File: src/rtl/mdu_sequencer.sv
// Control FSM for the carry-save multiply/divide kernel: load, iterate, save remainder, sign fix, done.
// Optional divide-by-zero bypass enabled by defining MDU_DIV0_BYPASS_EN.
module mdu_sequencer #(
  parameter int parallelism = 32,
  parameter int CNT_W       = 6
) (
  input  logic       clk,
  input  logic       rst_n,
  input  logic       in_valid,
  output logic       in_ready,
  input  logic [2:0] in_opCode,
  input  logic       dividend_sign,
  input  logic       rem_sign,
  input  logic       rem_zero,
  input  logic       divisor_zero,
  output logic [2:0] opCode,
  output logic       load_en,
  output logic       iter_en,
  output logic       saveReminder,
  output logic       corr_en,
  output logic       res_sel_hi,
  output logic       out_valid,
  input  logic       out_ready,
  output logic       div0_flag
);

  typedef enum logic [2:0] {
    S_IDLE,
    S_LOAD,
    S_ITER,
    S_SAVE,
    S_FIX,
    S_DONE
  } state_e;

  localparam logic [CNT_W-1:0] MUL_LAST = CNT_W'(parallelism - 1);
  localparam logic [CNT_W-1:0] DIV_LAST = CNT_W'(parallelism);

  state_e           state_q;
  logic [CNT_W-1:0] cnt_q;
  logic [2:0]       opcode_q;
  logic             load_en_q;
  logic             iter_en_q;
  logic             save_q;
  logic             in_ready_q;
  logic             out_valid_q;

  logic             iter_last;
  logic             div0_req;
  logic             div0_q;

  assign iter_last = (cnt_q == (opcode_q[2] ? DIV_LAST : MUL_LAST));

`ifdef MDU_DIV0_BYPASS_EN
  logic div0_flag_q;

  assign div0_req = opcode_q[2] & divisor_zero;

  always_ff @(posedge clk or negedge rst_n) begin
    if (!rst_n) begin
      div0_q      <= 1'b0;
      div0_flag_q <= 1'b0;
    end else begin
      if (state_q == S_LOAD) begin
        div0_q <= div0_req;
      end
      if (state_q == S_FIX) begin
        div0_flag_q <= div0_q;
      end else if ((state_q == S_DONE) && out_ready) begin
        div0_flag_q <= 1'b0;
        div0_q      <= 1'b0;
      end
    end
  end

  assign div0_flag = div0_flag_q;
`else
  logic unused_divisor_zero;

  assign unused_divisor_zero = divisor_zero;
  assign div0_req            = 1'b0;
  assign div0_q              = 1'b0;
  assign div0_flag           = 1'b0;
`endif

  // Every operation passes through FIX so multiply and bypass paths get their
  // settle cycle; correction only fires for a real divide, sampling the final
  // remainder status in that cycle.
  assign corr_en = (state_q == S_FIX) && opcode_q[2] && !div0_q && !rem_zero &&
                   (rem_sign != (opcode_q[0] ? 1'b0 : dividend_sign));

  always_ff @(posedge clk or negedge rst_n) begin
    if (!rst_n) begin
      state_q     <= S_IDLE;
      cnt_q       <= '0;
      opcode_q    <= '0;
      load_en_q   <= 1'b0;
      iter_en_q   <= 1'b0;
      save_q      <= 1'b0;
      in_ready_q  <= 1'b1;
      out_valid_q <= 1'b0;
    end else begin
      load_en_q <= 1'b0;
      save_q    <= 1'b0;
      case (state_q)
        S_IDLE: begin
          if (in_valid) begin
            opcode_q   <= in_opCode;
            state_q    <= S_LOAD;
            load_en_q  <= 1'b1;
            in_ready_q <= 1'b0;
          end
        end
        S_LOAD: begin
          cnt_q <= '0;
          if (div0_req) begin
            state_q <= S_FIX;
          end else begin
            state_q   <= S_ITER;
            iter_en_q <= 1'b1;
          end
        end
        S_ITER: begin
          if (cnt_q != '1) begin
            cnt_q <= cnt_q + 1'b1;
          end
          if (iter_last) begin
            iter_en_q <= 1'b0;
            save_q    <= opcode_q[2];
            state_q   <= opcode_q[2] ? S_SAVE : S_FIX;
          end
        end
        S_SAVE: begin
          state_q <= S_FIX;
        end
        S_FIX: begin
          state_q     <= S_DONE;
          out_valid_q <= 1'b1;
        end
        S_DONE: begin
          if (out_ready) begin
            state_q     <= S_IDLE;
            out_valid_q <= 1'b0;
            in_ready_q  <= 1'b1;
          end
        end
        default: begin
          state_q     <= S_IDLE;
          iter_en_q   <= 1'b0;
          out_valid_q <= 1'b0;
          in_ready_q  <= 1'b1;
        end
      endcase
    end
  end

  assign opCode       = opcode_q;
  assign res_sel_hi   = opcode_q[1];
  assign load_en      = load_en_q;
  assign iter_en      = iter_en_q;
  assign saveReminder = save_q;
  assign in_ready     = in_ready_q;
  assign out_valid    = out_valid_q;

endmodule

File: config.mk
export PLATFORM = ihp-sg13g2
export DESIGN_NAME = mdu_sequencer
export DESIGN_NICKNAME = d
export VERILOG_FILES = /design/src/rtl/mdu_sequencer.sv
export SDC_FILE = /design/constraint.sdc
export NUM_CORES = 1
export LEC_CHECK = 0
export BUFFER_PORTS_ARGS = -buffer_cell sg13g2_buf_2
export CAP_MARGIN = 20
export CORE_UTILIZATION = 30
export CTS_CLUSTER_DIAMETER = 200
export DETAILED_ROUTE_END_ITERATION = 16
export SYNTH_ARGS = -nofsm -noshare
export SYNTH_HDL_FRONTEND = slang
export SYNTH_SLANG_ARGS = --single-unit
File: constraint.sdc
create_clock -name clk -period 1 [get_ports clk]
set_input_delay 0.05 -clock clk [delete_from_list [all_inputs] [get_ports clk]]
set_output_delay 0.05 -clock clk [all_outputs]
set_load 0.01 [all_outputs]
File: ihp-sg13g2_excerpts/config.mk
# From ihp-sg13g2/config.mk (excerpt)
# The design's config.mk overrides what is set with ?=.
export DONT_USE_CELLS += \
sg13g2_lgcp_1 \
sg13g2_sighold \
sg13g2_slgcp_1 \
sg13g2_dfrbp_2
export MIN_ROUTING_LAYER    ?= Metal2
export MAX_ROUTING_LAYER    ?= Metal5
File: ihp-sg13g2_excerpts/tech.lef
# From ihp-sg13g2/lef/sg13g2_tech.lef (excerpt)
LAYER Metal2
  TYPE ROUTING ;
  DIRECTION VERTICAL ;
  PITCH 0.48 ;
  WIDTH 0.20 ;
END Metal2
LAYER Metal3
  TYPE ROUTING ;
  DIRECTION HORIZONTAL ;
  PITCH 0.42 ;
  WIDTH 0.20 ;
END Metal3
LAYER Metal4
  TYPE ROUTING ;
  DIRECTION VERTICAL ;
  PITCH 0.48 ;
  WIDTH 0.20 ;
END Metal4
LAYER Metal5
  TYPE ROUTING ;
  DIRECTION HORIZONTAL ;
  PITCH 0.42 ;
  WIDTH 0.20 ;
END Metal5
# From ihp-sg13g2/lef/sg13g2_stdcell.lef (excerpt)
SITE CoreSite
  CLASS CORE ;
  SIZE 0.48 BY 3.78 ;
END CoreSite
File: ihp-sg13g2_excerpts/setRC.tcl
# From ihp-sg13g2/setRC.tcl (excerpt)
# kohm/um and pF/um, for estimates until the routed wires are extracted.
set_layer_rc -layer Metal2 -resistance 2.53519E-03 -capacitance 1.69121E-04
set_layer_rc -layer Metal3 -resistance 1.54329E-03 -capacitance 1.82832E-04
set_layer_rc -layer Metal4 -resistance 6.31424E-04 -capacitance 1.66454E-04
set_layer_rc -layer Metal5 -resistance 6.84051E-04 -capacitance 8.57431E-05
set_wire_rc -signal -resistance 2.07259E-03 -capacitance 1.73072E-04
set_wire_rc -clock -resistance 2.48603E-03 -capacitance 1.44812E-04
File: ihp-sg13g2_excerpts/cells.lib
/* Parts of the Liberty data used for synthesis and timing (excerpt, values as in the source). It
   holds, for a selection of cell families, the type with the most instances after synthesis (run
   1). It also covers part of the worst setup path after synthesis (run 1). Delay tables are given
   for some arcs of that path, cut to the rows and columns near its slews and loads. Where several
   tables fit an arc's edges, the slowest sets its delay; tables that set no delay on this path are
   left out. Further tables are examples, with their first few index points only. Everything else is
   left out. */
/* ihp-sg13g2/lib/sg13g2_stdcell_typ_1p20V_25C.lib */
library (sg13g2_stdcell_typ_1p20V_25C) {
  delay_model : table_lookup;
  capacitive_load_unit (1,pf);
  leakage_power_unit : "1pW";
  time_unit : "1ns";
  voltage_unit : "1V";
  nom_temperature : 25;
  nom_voltage : 1.2;
  operating_conditions (sg13g2_stdcell_typ_1p20V_25C) {
    process : 1;
    temperature : 25;
    voltage : 1.2;
  }
  power_lut_template (POWER_7x7ds1) {
    variable_1 : input_transition_time;
    variable_2 : total_output_net_capacitance;
  }
  lu_table_template (TIMING_DELAY_7x7ds1) {
    variable_1 : input_net_transition;
    variable_2 : total_output_net_capacitance;
  }
  power_lut_template (passive_POWER_7x1ds1) {
    variable_1 : input_transition_time;
  }
  cell (sg13g2_a221oi_1) {
    area : 14.5152;
    pin (Y) {
      direction : "output";
      function : "!((A1*A2)+(B1*B2)+C1)";
      timing () {
        related_pin : "B1";
        timing_sense : negative_unate;
        timing_type : combinational;
        when : "(A1 * !A2 * B2 * !C1)";
        cell_rise (TIMING_DELAY_7x7ds1) {
          index_1 ("0.0186, 0.0966, 0.174");
          index_2 ("0.001, 0.0234");
          values ( \
            "0.0954356, 0.296232", \
            "0.122105, 0.32595", \
            "0.141586, 0.351917" \
          );
        }
      }
    }
    pin (A1) {
      direction : "input";
      capacitance : 0.00296655;
      rise_capacitance : 0.00294125;
      fall_capacitance : 0.00299185;
    }
    pin (A2) {
      direction : "input";
      capacitance : 0.00300247;
      rise_capacitance : 0.00305076;
      fall_capacitance : 0.00295419;
    }
    pin (B1) {
      direction : "input";
      capacitance : 0.00292453;
      rise_capacitance : 0.00291621;
      fall_capacitance : 0.00293285;
    }
    pin (B2) {
      direction : "input";
      capacitance : 0.00302059;
      rise_capacitance : 0.00308525;
      fall_capacitance : 0.00295594;
    }
    pin (C1) {
      direction : "input";
      capacitance : 0.0028559;
      rise_capacitance : 0.00293337;
      fall_capacitance : 0.00277843;
    }
  }
  cell (sg13g2_dfrbpq_1) {
    area : 48.9888;
    cell_leakage_power : 510.516;
    pin (Q) {
      direction : "output";
      function : "IQ";
      timing () {
        related_pin : "CLK";
        timing_sense : non_unate;
        timing_type : rising_edge;
        cell_fall (TIMING_DELAY_7x7ds1) {
          index_1 ("0.0186, 0.0966");
          index_2 ("0.001, 0.0234, 0.039");
          values ( \
            "0.154285, 0.209118, 0.243731", \
            "0.191894, 0.246853, 0.281603" \
          );
        }
      }
    }
    pin (CLK) {
      direction : "input";
      capacitance : 0.00276968;
      rise_capacitance : 0.00296935;
      fall_capacitance : 0.00253673;
      internal_power () {
        rise_power (passive_POWER_7x1ds1) {
          index_1 ("0.0186, 0.0966");
          values ( \
            "0.0110468, 0.0106605" \
          );
        }
      }
    }
    pin (D) {
      direction : "input";
      capacitance : 0.00141962;
      rise_capacitance : 0.00140953;
      fall_capacitance : 0.00142972;
    }
    pin (RESET_B) {
      direction : "input";
      capacitance : 0.00508666;
      rise_capacitance : 0.00509659;
      fall_capacitance : 0.00507838;
    }
    ff (IQ,IQN) {
      clear : "RESET_B'";
      clocked_on : "CLK";
      next_state : "D";
    }
  }
  cell (sg13g2_inv_1) {
    area : 5.4432;
    cell_leakage_power : 63.0032;
    pin (Y) {
      direction : "output";
      function : "!(A)";
    }
    pin (A) {
      direction : "input";
      capacitance : 0.00286745;
      rise_capacitance : 0.0029192;
      fall_capacitance : 0.00281571;
    }
  }
  cell (sg13g2_nand3_1) {
    area : 9.072;
    cell_leakage_power : 87.1848;
    pin (Y) {
      direction : "output";
      function : "!(A*B*C)";
    }
    pin (A) {
      direction : "input";
      capacitance : 0.00287977;
      rise_capacitance : 0.00291574;
      fall_capacitance : 0.0028438;
    }
    pin (B) {
      direction : "input";
      capacitance : 0.00300949;
      rise_capacitance : 0.00311491;
      fall_capacitance : 0.00290407;
    }
    pin (C) {
      direction : "input";
      capacitance : 0.00297917;
      rise_capacitance : 0.00310025;
      fall_capacitance : 0.00285809;
    }
  }
  cell (sg13g2_nand4_1) {
    area : 10.8864;
    pin (Y) {
      direction : "output";
      function : "!(A*B*C*D)";
      timing () {
        related_pin : "C";
        timing_sense : negative_unate;
        timing_type : combinational;
        cell_fall (TIMING_DELAY_7x7ds1) {
          index_1 ("0.0186, 0.0966, 0.174");
          index_2 ("0.001, 0.0234");
          values ( \
            "0.0791897, 0.257114", \
            "0.10484, 0.287102", \
            "0.122763, 0.31317" \
          );
        }
      }
    }
    pin (A) {
      direction : "input";
      capacitance : 0.00287103;
      rise_capacitance : 0.00290247;
      fall_capacitance : 0.00283958;
    }
    pin (B) {
      direction : "input";
      capacitance : 0.00301034;
      rise_capacitance : 0.00310698;
      fall_capacitance : 0.00291369;
    }
    pin (C) {
      direction : "input";
      capacitance : 0.00302907;
      rise_capacitance : 0.00313842;
      fall_capacitance : 0.00291972;
    }
    pin (D) {
      direction : "input";
      capacitance : 0.00299934;
      rise_capacitance : 0.00312127;
      fall_capacitance : 0.00287742;
    }
  }
  cell (sg13g2_nor2_2) {
    area : 10.8864;
    pin (Y) {
      direction : "output";
      function : "!(A+B)";
      timing () {
        related_pin : "B";
        timing_sense : negative_unate;
        timing_type : combinational;
        cell_rise (TIMING_DELAY_7x7ds1) {
          index_1 ("0.0186, 0.0966");
          index_2 ("0.001, 0.0234");
          values ( \
            "0.0310609, 0.0993172", \
            "0.0515849, 0.133242" \
          );
        }
      }
    }
    pin (A) {
      direction : "input";
      capacitance : 0.00580332;
      rise_capacitance : 0.0057576;
      fall_capacitance : 0.00584904;
    }
    pin (B) {
      direction : "input";
      capacitance : 0.00560432;
      rise_capacitance : 0.00575112;
      fall_capacitance : 0.00545751;
    }
  }
  cell (sg13g2_nor2b_1) {
    area : 9.072;
    cell_leakage_power : 130.258;
    pin (Y) {
      direction : "output";
      function : "!(A+!B_N)";
    }
    pin (A) {
      direction : "input";
      capacitance : 0.00292348;
      rise_capacitance : 0.00299738;
      fall_capacitance : 0.00284958;
    }
    pin (B_N) {
      direction : "input";
      capacitance : 0.00226593;
      rise_capacitance : 0.00229613;
      fall_capacitance : 0.00223574;
    }
  }
  cell (sg13g2_o21ai_1) {
    area : 9.072;
    cell_leakage_power : 126.64;
    pin (Y) {
      direction : "output";
      function : "!((A1+A2)*B1)";
      internal_power () {
        related_pin : "B1";
        rise_power (POWER_7x7ds1) {
          index_1 ("0.0186, 0.0966, 0.174");
          index_2 ("0.001, 0.0234");
          values ( \
            "0.00172614, 0.00224959", \
            "0.00156982, 0.00200902", \
            "0.00172095, 0.00186158" \
          );
        }
      }
    }
    pin (A1) {
      direction : "input";
      capacitance : 0.00337155;
      rise_capacitance : 0.00346418;
      fall_capacitance : 0.00327892;
    }
    pin (A2) {
      direction : "input";
      capacitance : 0.0033406;
      rise_capacitance : 0.00352754;
      fall_capacitance : 0.00315366;
    }
    pin (B1) {
      direction : "input";
      capacitance : 0.00320963;
      rise_capacitance : 0.00329962;
      fall_capacitance : 0.00311964;
    }
  }
  cell (sg13g2_or2_1) {
    area : 9.072;
    pin (X) {
      direction : "output";
      function : "(A+B)";
      timing () {
        related_pin : "B";
        timing_sense : positive_unate;
        timing_type : combinational;
        cell_fall (TIMING_DELAY_7x7ds1) {
          index_1 ("0.0966, 0.174, 0.3294");
          index_2 ("0.001, 0.0234");
          values ( \
            "0.117977, 0.183621", \
            "0.140645, 0.207804", \
            "0.173712, 0.24389" \
          );
        }
      }
    }
    pin (A) {
      direction : "input";
      capacitance : 0.00246875;
      rise_capacitance : 0.0024593;
      fall_capacitance : 0.00247819;
    }
    pin (B) {
      direction : "input";
      capacitance : 0.00229712;
      rise_capacitance : 0.00234896;
      fall_capacitance : 0.00224527;
    }
  }
}
======== The excerpt's cells in the synthesized netlist (run 1) ========
instances and area
  library cell      count  area of all instances (um^2)
  dfrbpq_1          17     832.8
  o21ai_1           10     90.7
  nand3_1           9      81.6
  inv_1             7      38.1
  nor2b_1           5      45.4
  nand4_1           3      32.7
  a221oi_1          1      14.5
  nor2_2            1      10.9
  or2_1             1      9.1
  other types (16)  38     395.5
  total             92     1551.3

======== Cell delays on the worst setup path before layout (run 1) ========
OpenSTA, ideal clock, no wires.
start of the path
  kind .................................... reg2reg
  launch clock arrival .................... 0.0000 ns
arc by arc
  library cell  arc       transitions   input slew (ns)  load (pF)  arc delay (ns)
  dfrbpq_1      CLK -> Q  rise -> fall  0.0000           0.0202     0.1922
  nor2_2        B -> Y    fall -> rise  0.0694           0.0218     0.1160
  nand4_1       C -> Y    rise -> fall  0.1116           0.0101     0.1827
  or2_1         B -> X    fall -> fall  0.1498           0.0029     0.1393
  a221oi_1      B1 -> Y   fall -> rise  0.0313           0.0014     0.1035
end of the path
  data arrival time ....................... 0.7336 ns
  data required time ...................... 0.8621 ns
  path slack .............................. 0.1284 ns

==> results of run 1 <==
## metal layers
metal,wire length (um),global-route usage (%)
Metal4,65,0
Metal2,1589,10.36
Metal3,1416,5.995
Metal5,0,0
## sequential cells by signal, indices dropped and copies added (netlist names)
name,cells
iter_en,1
out_valid,1
load_en,1
cnt_q,6
in_ready,1
opCode,3
state_q,3
saveReminder,1
## metrics by stage
| step | cell area [um2] | instances | hold WS, ns | utilization (%) | setup slack (ns) |
|---|---|---|---|---|---|
| after CTS | 1871 | 128 | 0.05598 | 38.44 | 0.004949 |
| after global routing | 1900 | 129 | 0.04480 | 39.04 | -0.007184 |
| after floorplan | 1551 | 92 | 0.1420 | - | 0.1284 |
| after detailed placement | 1782 | 120 | 0.2440 | 36.61 | 0.04959 |
| after global placement | 1782 | 120 | 0.2454 | 36.61 | 0.08289 |
| final | 1900 | 129 | 0.06214 | 39.04 | 0.05397 |
## synth_stat cells (all sizes together), types with 3 or more instances
library cell / n / share of area (%)
nand4: 3 / 2.1
a21o: 3 / 2.5
inv: 8 / 2.9
nand3: 9 / 5.3
nand2: 8 / 3.7
mux2: 5 / 6.0
o21ai: 10 / 5.8
dfrbpq: 17 / 54
buf: 3 / 1.9
a21oi: 3 / 1.8
nor2: 5 / 2.6
nor2b: 5 / 2.9
## kinds of logic (layout without fill, tap and decap cells)
logic type,after synthesis,in the layout,synth area share (%)
other,1,1,0.4678
buffers and inverters,11,48,4.795
and+or+nand+nor,38,38,21.52
muxes,5,5,5.965
AOI/OAI and AO/OA,18,18,11.69
DFF,17,17,53.69
xor gates and xnor gates,2,2,1.871
## repair_timing
action	CTS	global route
endpoints found under the setup margin	0	8
hold buffers	0	0
resized for setup	0	6
setup buffers	0	1
## power groups by stage
stage	registers, mW	logic (mW)	clock network (mW)
after detailed placement	1.33	0.668	0
after global placement	1.32	0.656	0
after floorplan	1.33	0.401	0
after global routing	1.35	0.759	0.404
final	1.34	0.679	0.360
after CTS	1.32	0.680	0.376
## cell type report
cell class                 instances  area [um2]
clock buffer                       5       72.58
sequential                        17       838.3
fill                             326        2967
inverter                           8       45.36
multi-input combinational         63       651.4
timing repair buffer              32       268.5
clock inverter                     3       16.33
tie                                1       7.258
## worst max-delay path, delay by kind of cell (launching register included)
kind	cells	cell delay, ns
multiplexers	1	0.14
flip-flops	1	0.20
AND/OR/NAND/NOR	3	0.36
buffers and inverters	1	0.12
## worst max-delay path by stage
stage / from / to / depth (start not counted)
after floorplan: state_q[2]$_DFFE_PN0P_ / cnt_q[4]$_DFFE_PN0P_ / 4
after global placement: cnt_q[0]$_DFFE_PN0P_ / state_q[2]$_DFFE_PN0P_ / 4
after detailed placement: cnt_q[0]$_DFFE_PN0P_ / cnt_q[4]$_DFFE_PN0P_ / 4
after CTS: state_q[0]$_DFFE_PN0P_ / cnt_q[4]$_DFFE_PN0P_ / 4
after global routing: state_q[0]$_DFFE_PN0P_ / cnt_q[4]$_DFFE_PN0P_ / 4
final: state_q[0]$_DFFE_PN0P_ / cnt_q[3]$_DFFE_PN0P_ / 5
==> results.sh, run 1 <==
export IMPL_finalSetupTns_ns=0
export IMPL_yosysWarnings=1
export IMPL_r2r_cells=5
export IMPL_report_final_slew_viol_count=0
export IMPL_worstReg2RegStart="state_q[0]$_DFFE_PN0P_"
export IMPL_avgSynthCellArea_um2=16.86
export IMPL_drtPass1Iterations=4
export IMPL_startpoint_type="register"
export IMPL_pwr_share_comb_pct=28.6
export IMPL_io_pins=22
export IMPL_grt_max_degree=8
export IMPL_layout_commonest_cell="buf_2"
export IMPL_taps=0
export IMPL_drive_gt1_share_pct=25.58
export IMPL_cts_tree="done"
export IMPL_routedWlPerCell_um=23.81
export IMPL_num_vias=753
export IMPL_outcome="complete, no violations"
export IMPL_clock_latency_ns=0.19
export IMPL_worst_clock_skew_ns=0.002270
export IMPL_drc=0
export IMPL_nNetsFinal=139
export IMPL_min_period_ns=0.9460
export IMPL_synthCells=92
export IMPL_finalHoldViolations=0
export IMPL_relSlewSlack_pct=91.85
export IMPL_hold_end="opCode[0]$_DFFE_PN0P_"
export IMPL_worst_ep_arrival_time_ns=1.02
export IMPL_cts_max_path_buffers=2
export IMPL_cts_root_buf="buf_4"
export IMPL_grt_pass1_wl_um=4766
export IMPL_grt_overflow=0
export IMPL_max_freq_mhz=1057
export IMPL_ys_flop_type="dfrbpq_1"
export IMPL_drv_fanout=0
export IMPL_p_seq_share_pct=56.2
export IMPL_synth_cell_types=25
export IMPL_htree_levels=2
export IMPL_dieArea_mm2=0.01143
export IMPL_syn_cell_area_mm2=0.001551
export IMPL_hpwl_um=2299
export IMPL_reg2reg_to="cnt_q[3]$_DFFE_PN0P_"
export IMPL_endpoint_kind="register"
export IMPL_leakage_nw=189.9
export IMPL_clk_pin_slew_ns=0.04
export IMPL_area_delta_synth_final_pct=22.46
export IMPL_gp_congestion=0.4355
export IMPL_hold_path_cell_count=2
export IMPL_rsz0062_at_grt="yes"
export IMPL_rows=18
export IMPL_clock_sinks=17
export IMPL_core_region_area_mm2=0.004866
export IMPL_maxCapViolations=0
export IMPL_peakVddDrop_mv=2.413
export IMPL_die_w_um=106.9
export IMPL_ys_seq_elements=17
export IMPL_slowest_delay_ns=0.20
export IMPL_period_share_pct=94.60
export IMPL_grt_usage_pct=3.956
export IMPL_die_h_um=106.9
export IMPL_worstHoldStart="in_opCode[0]"
export IMPL_cp_max_fo=5
export IMPL_cts_buffers=5
export IMPL_required_ns=1.07
export IMPL_power_density_mw_per_mm2=1250
export IMPL_r2r_slack_ns=0.05
export IMPL_wirelength_um=3071
export IMPL_crit_slowest_cell="dfrbpq_2"
export IMPL_syn_nets=103
export IMPL_synth_seq_area_share_pct=53.69
export IMPL_postRouteAntennaNets=0
export IMPL_internal_power_mw=1.723
export IMPL_finalSetupViolCount=0
export IMPL_worstPathCellList="nor2_2 > nand4_1 > buf_1 > mux2_2 > nor2b_1"
export IMPL_crit_type="reg2reg"
export IMPL_start_util_pct=31.88
export IMPL_diodes=0
export IMPL_switching_share_pct=27.43
export IMPL_layout_common_cells="20 x buf_2, 14 x dfrbpq_1, 12 x buf_1"
export IMPL_grt_antenna_before_repair=0
export IMPL_portBuffers=19
export IMPL_clkPwrFrac_pct=15.2
export IMPL_drt_iter0_markers=54
export IMPL_p_switching_mw=0.6515
export IMPL_grt_pass1_vias=790
export IMPL_hp_class="in2reg"
export IMPL_tightest_slew_ns=0.2043
export IMPL_fin_total_pwr_mw=2.375
export IMPL_avgViaCountPerCell=5.837
(Power assumes the default switching activity.)
==> run 2, diff against run 1 <==
--- a/config.mk
+++ b/config.mk
@@ -11,4 +11,5 @@
 export CTS_CLUSTER_DIAMETER = 200
 export DETAILED_ROUTE_END_ITERATION = 16
+export PLACE_DENSITY = 0.55
 export SYNTH_ARGS = -nofsm -noshare
 export SYNTH_HDL_FRONTEND = slang
==> constraint.sdc (replaced) <==
create_clock -name clk -period 1 [get_ports clk]
set_input_delay 0.1 -clock clk [delete_from_list [all_inputs] [get_ports clk]]
set_output_delay 0.1 -clock clk [all_outputs]
set_load 0.01 [all_outputs]
==> results.sh, run 2 (same netlist as run 1, synthesis figures left out) <==
export IMPL_cts_max_path_buffers=2
export IMPL_finalSetupViolCount=0
export IMPL_finalHoldViolations=0
export IMPL_metal3_usage_pct=6.061
export IMPL_rows=18
export IMPL_largest_reg_flops=6
export IMPL_worst_clock_skew_ns=0.002475
export IMPL_dieArea_mm2=0.01143
export IMPL_cts_hold_buf=0
export IMPL_nNetsFinal=137
export IMPL_report_final_slew_viol_count=0
export IMPL_start_util_pct=31.88
export IMPL_taps=0
export IMPL_layout_common_cells="21 x buf_2, 17 x dfrbpq_1, 10 x inv_1, 10 x o21ai_1"
export IMPL_place_area_mm2=0.001767
export IMPL_nFillCells=323
export IMPL_cts_tree="done"
export IMPL_setup_slack_ns=0.05319
export IMPL_portBuffers=19
export IMPL_final_core_util_pct=38.37
export IMPL_area_delta_synth_final_pct=20.35
export IMPL_holdWs_ns=0.08302
export IMPL_grt_usage_pct=3.613
export IMPL_drt_iter0_markers=55
export IMPL_relSlewSlack_pct=90.53
export IMPL_worst_ep_arrival_time_ns=0.85
export IMPL_busiest_layer="Metal2"
export IMPL_cts_root_buf="buf_4"
export IMPL_metal4_usage_pct=0
export IMPL_grt_pass1_wl_um=4363
export IMPL_required_ns=0.90
export IMPL_cp_max_fo=7
export IMPL_tightest_slew_ns=0.2374
export IMPL_wirelength_um=2827
export IMPL_hpwl_um=2254
export IMPL_min_period_ns=0.9468
export IMPL_diodes=0
export IMPL_die_w_um=106.9
export IMPL_maxCapViolations=0
export IMPL_die_h_um=106.9
export IMPL_crit_type="reg2out"
export IMPL_endpoint_kind="primary output"
export IMPL_layout_commonest_cell="buf_2"
export IMPL_avgViaCountPerCell=5.606
export IMPL_core_region_area_mm2=0.004866
export IMPL_routedWlPerCell_um=22.26
export IMPL_drv_fanout=0
export IMPL_peakVddDrop_mv=3.747
export IMPL_leakage_nw=193.0
export IMPL_num_vias=712
export IMPL_cts_buffers=5
export IMPL_dp_slack_ns=0.03362
export IMPL_fin_total_pwr_mw=2.331
export IMPL_top_register="cnt_q"
export IMPL_clock_latency_ns=0.19
export IMPL_hp_class="in2async"
export IMPL_power_density_mw_per_mm2=1248
export IMPL_postRouteAntennaNets=0
export IMPL_htree_levels=2
export IMPL_startpoint_type="register"
export IMPL_grt_overflow=0
export IMPL_wl_metal3_um=1378
export IMPL_max_freq_mhz=1056
export IMPL_outcome="complete, no violations"
export IMPL_period_share_pct=94.68
export IMPL_drive_gt1_share_pct=22.83
export IMPL_clk_pin_slew_ns=0.04
export IMPL_grt_max_degree=9
export IMPL_reg2reg_to="cnt_q[3]$_DFFE_PN0P_"
export IMPL_r2r_slack_ns=0.07
export IMPL_clock_sinks=17
export IMPL_io_pins=22
export IMPL_drt_metal2_wl_um=1432
export IMPL_r2r_cells=5
export IMPL_fin_area_mm2=0.001867
export IMPL_metal2_usage_pct=8.694
export IMPL_grt_antenna_before_repair=0
export IMPL_dr_wl_metal4_um=15
export IMPL_drc=0
export IMPL_grt_pass1_vias=703
export IMPL_worstReg2RegStart="state_q[0]$_DFFE_PN0P_"
export IMPL_gp_congestion=0.4467
export IMPL_drtPass1Iterations=3
[run 2: area by class of cell]
type	instances	area (um2)	area share [%]
clock buffer	5	72.58	3.887
inverter	8	45.36	2.430
multi-input combinational	63	636.9	34.11
timing repair buffer	30	255.8	13.70
clock inverter	3	16.33	0.8746
sequential	17	832.8	44.61
tie	1	7.258	0.3887
[run 2: per-layer routing]
| layer | vias to the layer above | part of all wire, % |
|---|---|---|
| Metal2 | 312 | 51 |
| Metal3 | 4 | 49 |
| Metal4 | 0 | 0.53 |
| Metal1 | 396 | - |
| Metal5 | - | 0 |
[run 2: timing repair]
item                                    in CTS  in global routing
gates resized for setup                      0                  2
setup buffers                                0                  1
endpoints found under the setup margin       0                  4
endpoints found under the hold margin        0                  0
[run 2: per-stage QoR]
stage / TNS (ns) / instances
after floorplan: 0 / 92
after global placement: 0 / 118
after detailed placement: 0 / 118
after CTS: 0 / 126
after global routing: -0.01708 / 127
final: 0 / 127
[run 2: where the power goes]
group / switching (mW) / internal (mW) / total (mW)
Clock: 0.168 / 0.193 / 0.361
Combinational: 0.329 / 0.312 / 0.641
Sequential: 0.123 / 1.21 / 1.33
Total: 0.620 / 1.71 / 2.33
[run 2: worst max path at each step]
stage | from | end | slack, ns | depth (start not counted)
after floorplan | state_q[2]$_DFFE_PN0P_ | cnt_q[4]$_DFFE_PN0P_ | 0.13 | 4
after CTS | state_q[2]$_DFFE_PN0P_ | corr_en | 0.02 | 4
after detailed placement | cnt_q[0]$_DFFE_PN0P_ | cnt_q[4]$_DFFE_PN0P_ | 0.03 | 4
after global routing | state_q[0]$_DFFE_PN0P_ | cnt_q[3]$_DFFE_PN0P_ | -0.01 | 5
after global placement | state_q[0]$_DFFE_PN0P_ | cnt_q[4]$_DFFE_PN0P_ | 0.06 | 4
final | state_q[1]$_DFFE_PN0P_ | corr_en | 0.05 | 4
[run 2: worst max-delay path, cell delays in order, from the launching register on]
cell and delay (ns):
dfrbpq_1 0.24, inv_2 0.09, nand2_1 0.07, nor4_1 0.14, buf_2 0.12
==> run 3, diff against run 2 <==
Settings changed: CTS_BUF_LIST from default to sg13g2_buf_2 sg13g2_buf_4 sg13g2_buf_8.
Clock period 1 ns to 0.9 ns, I/O delays scaled along.
==> results.sh, run 3 (same netlist as run 1, synthesis figures left out) <==
export IMPL_largest_reg_flops=6
export IMPL_drive_gt1_share_pct=33.58
export IMPL_final_core_util_pct=41.31
export IMPL_avgViaCountPerCell=5.715
export IMPL_relSlewSlack_pct=93.18
export IMPL_clk_pin_slew_ns=0.04
export IMPL_nFillCells=311
export IMPL_crit_slowest_cell="dfrbpq_1"
export IMPL_cts_hold_buf=0
export IMPL_num_vias=783
export IMPL_hp_class="in2reg"
export IMPL_finalHoldViolations=0
export IMPL_clkPwrFrac_pct=14.6
export IMPL_report_final_slew_viol_count=0
export IMPL_start_util_pct=31.88
export IMPL_grt_usage_pct=3.993
export IMPL_power_density_mw_per_mm2=1345
export IMPL_worst_clock_skew_ns=0.002405
export IMPL_die_w_um=106.9
export IMPL_endpoint_kind="primary output"
export IMPL_peakVddDrop_mv=4.051
export IMPL_worst_ep_arrival_time_ns=0.81
export IMPL_required_ns=0.81
export IMPL_clock_sinks=17
export IMPL_worstPathCellList="buf_1 > inv_2 > nand2_2 > nor4_2 > buf_2"
export IMPL_internal_power_mw=1.982
export IMPL_io_pins=22
export IMPL_seq_area_um2=840.1
export IMPL_drt_iter0_markers=61
export IMPL_outcome="complete, no violations"
export IMPL_cts_root_buf="buf_4"
export IMPL_crit_type="reg2out"
export IMPL_multi_input_area_um2=676.8
export IMPL_taps=0
export IMPL_nNetsFinal=147
export IMPL_dieArea_mm2=0.01143
export IMPL_core_region_area_mm2=0.004866
export IMPL_hpwl_um=2320
export IMPL_layout_commonest_cell="buf_2"
export IMPL_routedWlPerCell_um=21.58
export IMPL_gp_congestion=0.4509
export IMPL_cts_buffers=5
export IMPL_period_share_pct=99.63
export IMPL_max_freq_mhz=1115
export IMPL_finalSetupViolCount=0
export IMPL_p_seq_share_pct=54.4
export IMPL_r2r_cells=6
export IMPL_dp_slack_ns=-0.02829
export IMPL_drv_fanout=0
export IMPL_grt_pass1_wl_um=4960
export IMPL_maxCapViolations=0
export IMPL_top_register="cnt_q"
export IMPL_grt_max_degree=9
export IMPL_drtPass1Iterations=4
export IMPL_hold_path_cell_count=2
export IMPL_cts_max_path_buffers=2
export IMPL_slowest_delay_ns=0.18
export IMPL_grt_overflow=0
export IMPL_rows=18
export IMPL_leakage_nw=186.9
export IMPL_die_h_um=106.9
export IMPL_cp_max_fo=4
export IMPL_area_delta_synth_final_pct=29.59
export IMPL_htree_levels=2
export IMPL_pwr_share_comb_pct=31.0
export IMPL_rsz0062_at_grt="yes"
export IMPL_portBuffers=19
export IMPL_setup_slack_ns=0.003347
export IMPL_layout_common_cells="25 x buf_2, 13 x dfrbpq_1, 13 x buf_1"
export IMPL_clock_latency_ns=0.19
export IMPL_grt_antenna_before_repair=0
export IMPL_postRouteAntennaNets=0
export IMPL_switching_share_pct=26.73
export IMPL_startpoint_type="register"
export IMPL_tightest_slew_ns=0.1711
export IMPL_cts_tree="done"
export IMPL_min_period_ns=0.8967
export IMPL_diodes=0
export IMPL_drc=0
export IMPL_p_switching_mw=0.7229
export IMPL_grt_pass1_vias=845
export IMPL_wirelength_um=2956
-- run 3: routing by layer --
layer   track usage [%]  up-vias  wire length [um]
Metal5                0        -                 0
Metal4                0        0                52
Metal3            6.484       14              1379
Metal2            9.893      352              1523
Metal1                -      417                 -
-- run 3: worst max-delay path: cells and delay by family (launching register included) --
family                 cells  cell delay [ns]
and+or+nand+nor            2             0.19
DFF                        1             0.18
buffers and inverters      3             0.25
-- run 3: final timing paths --
| path | slack, ns | from | endpoint |
|---|---|---|---|
| worst min-delay path | 0.1 | in_opCode[2] | opCode[2]$_DFFE_PN0P_ |
| max in group asynchronous | 0.56 | rst_n | cnt_q[0]$_DFFE_PN0P_ |
| worst min register to register | 0.31 | in_ready$_DFFE_PN1P_ | in_ready$_DFFE_PN1P_ |
| worst max-delay path | 0.003 | state_q[0]$_DFFE_PN0P_ | corr_en |
| min in group asynchronous | 0.11 | rst_n | cnt_q[2]$_DFFE_PN0P_ |
| worst max register to register | 0.01 | state_q[0]$_DFFE_PN0P_ | cnt_q[5]$_DFFE_PN0P_ |
-- run 3: timing repair --
item	4_1_cts	5_1_grt
pin swaps	4	5
endpoints found under the setup margin	6	14
setup buffers	5	1
resized for setup	7	7
-- run 3: stage by stage --
stage / TNS, ns / hold slack (ns) / instances / area [um2] / power, mW
floorplan: 0 / 0.1870 / 92 / 1551 / 1.926
global placement: -0.03993 / 0.2842 / 124 / 1822 / 2.246
detailed placement: -0.04194 / 0.2848 / 124 / 1822 / 2.259
CTS: -0.009811 / 0.08934 / 136 / 1987 / 2.709
global route: -0.5003 / 0.08240 / 137 / 2010 / 2.892
finish: 0 / 0.09505 / 137 / 2010 / 2.705
-- run 3: power by group through the flow --
stage          logic, mW  registers, mW  clock network [mW]
2_1_floorplan      0.446           1.48                   0
3_3_place_gp       0.776           1.47                   0
3_5_place_dp       0.780           1.48                   0
4_1_cts            0.835           1.47               0.405
5_1_grt            0.942           1.50               0.448
6_report           0.838           1.47               0.395
-- run 3: layout make-up --
| type | instances | share of cell area (%) |
|---|---|---|
| Inverter | 8 | 2.347 |
| Sequential cell | 17 | 41.79 |
| Clock inverter | 3 | 0.8123 |
| Tie cell | 1 | 0.3610 |
| Timing Repair Buffer | 40 | 17.42 |
| Clock buffer | 5 | 3.610 |
| Multi-Input combinational cell | 63 | 33.66 |
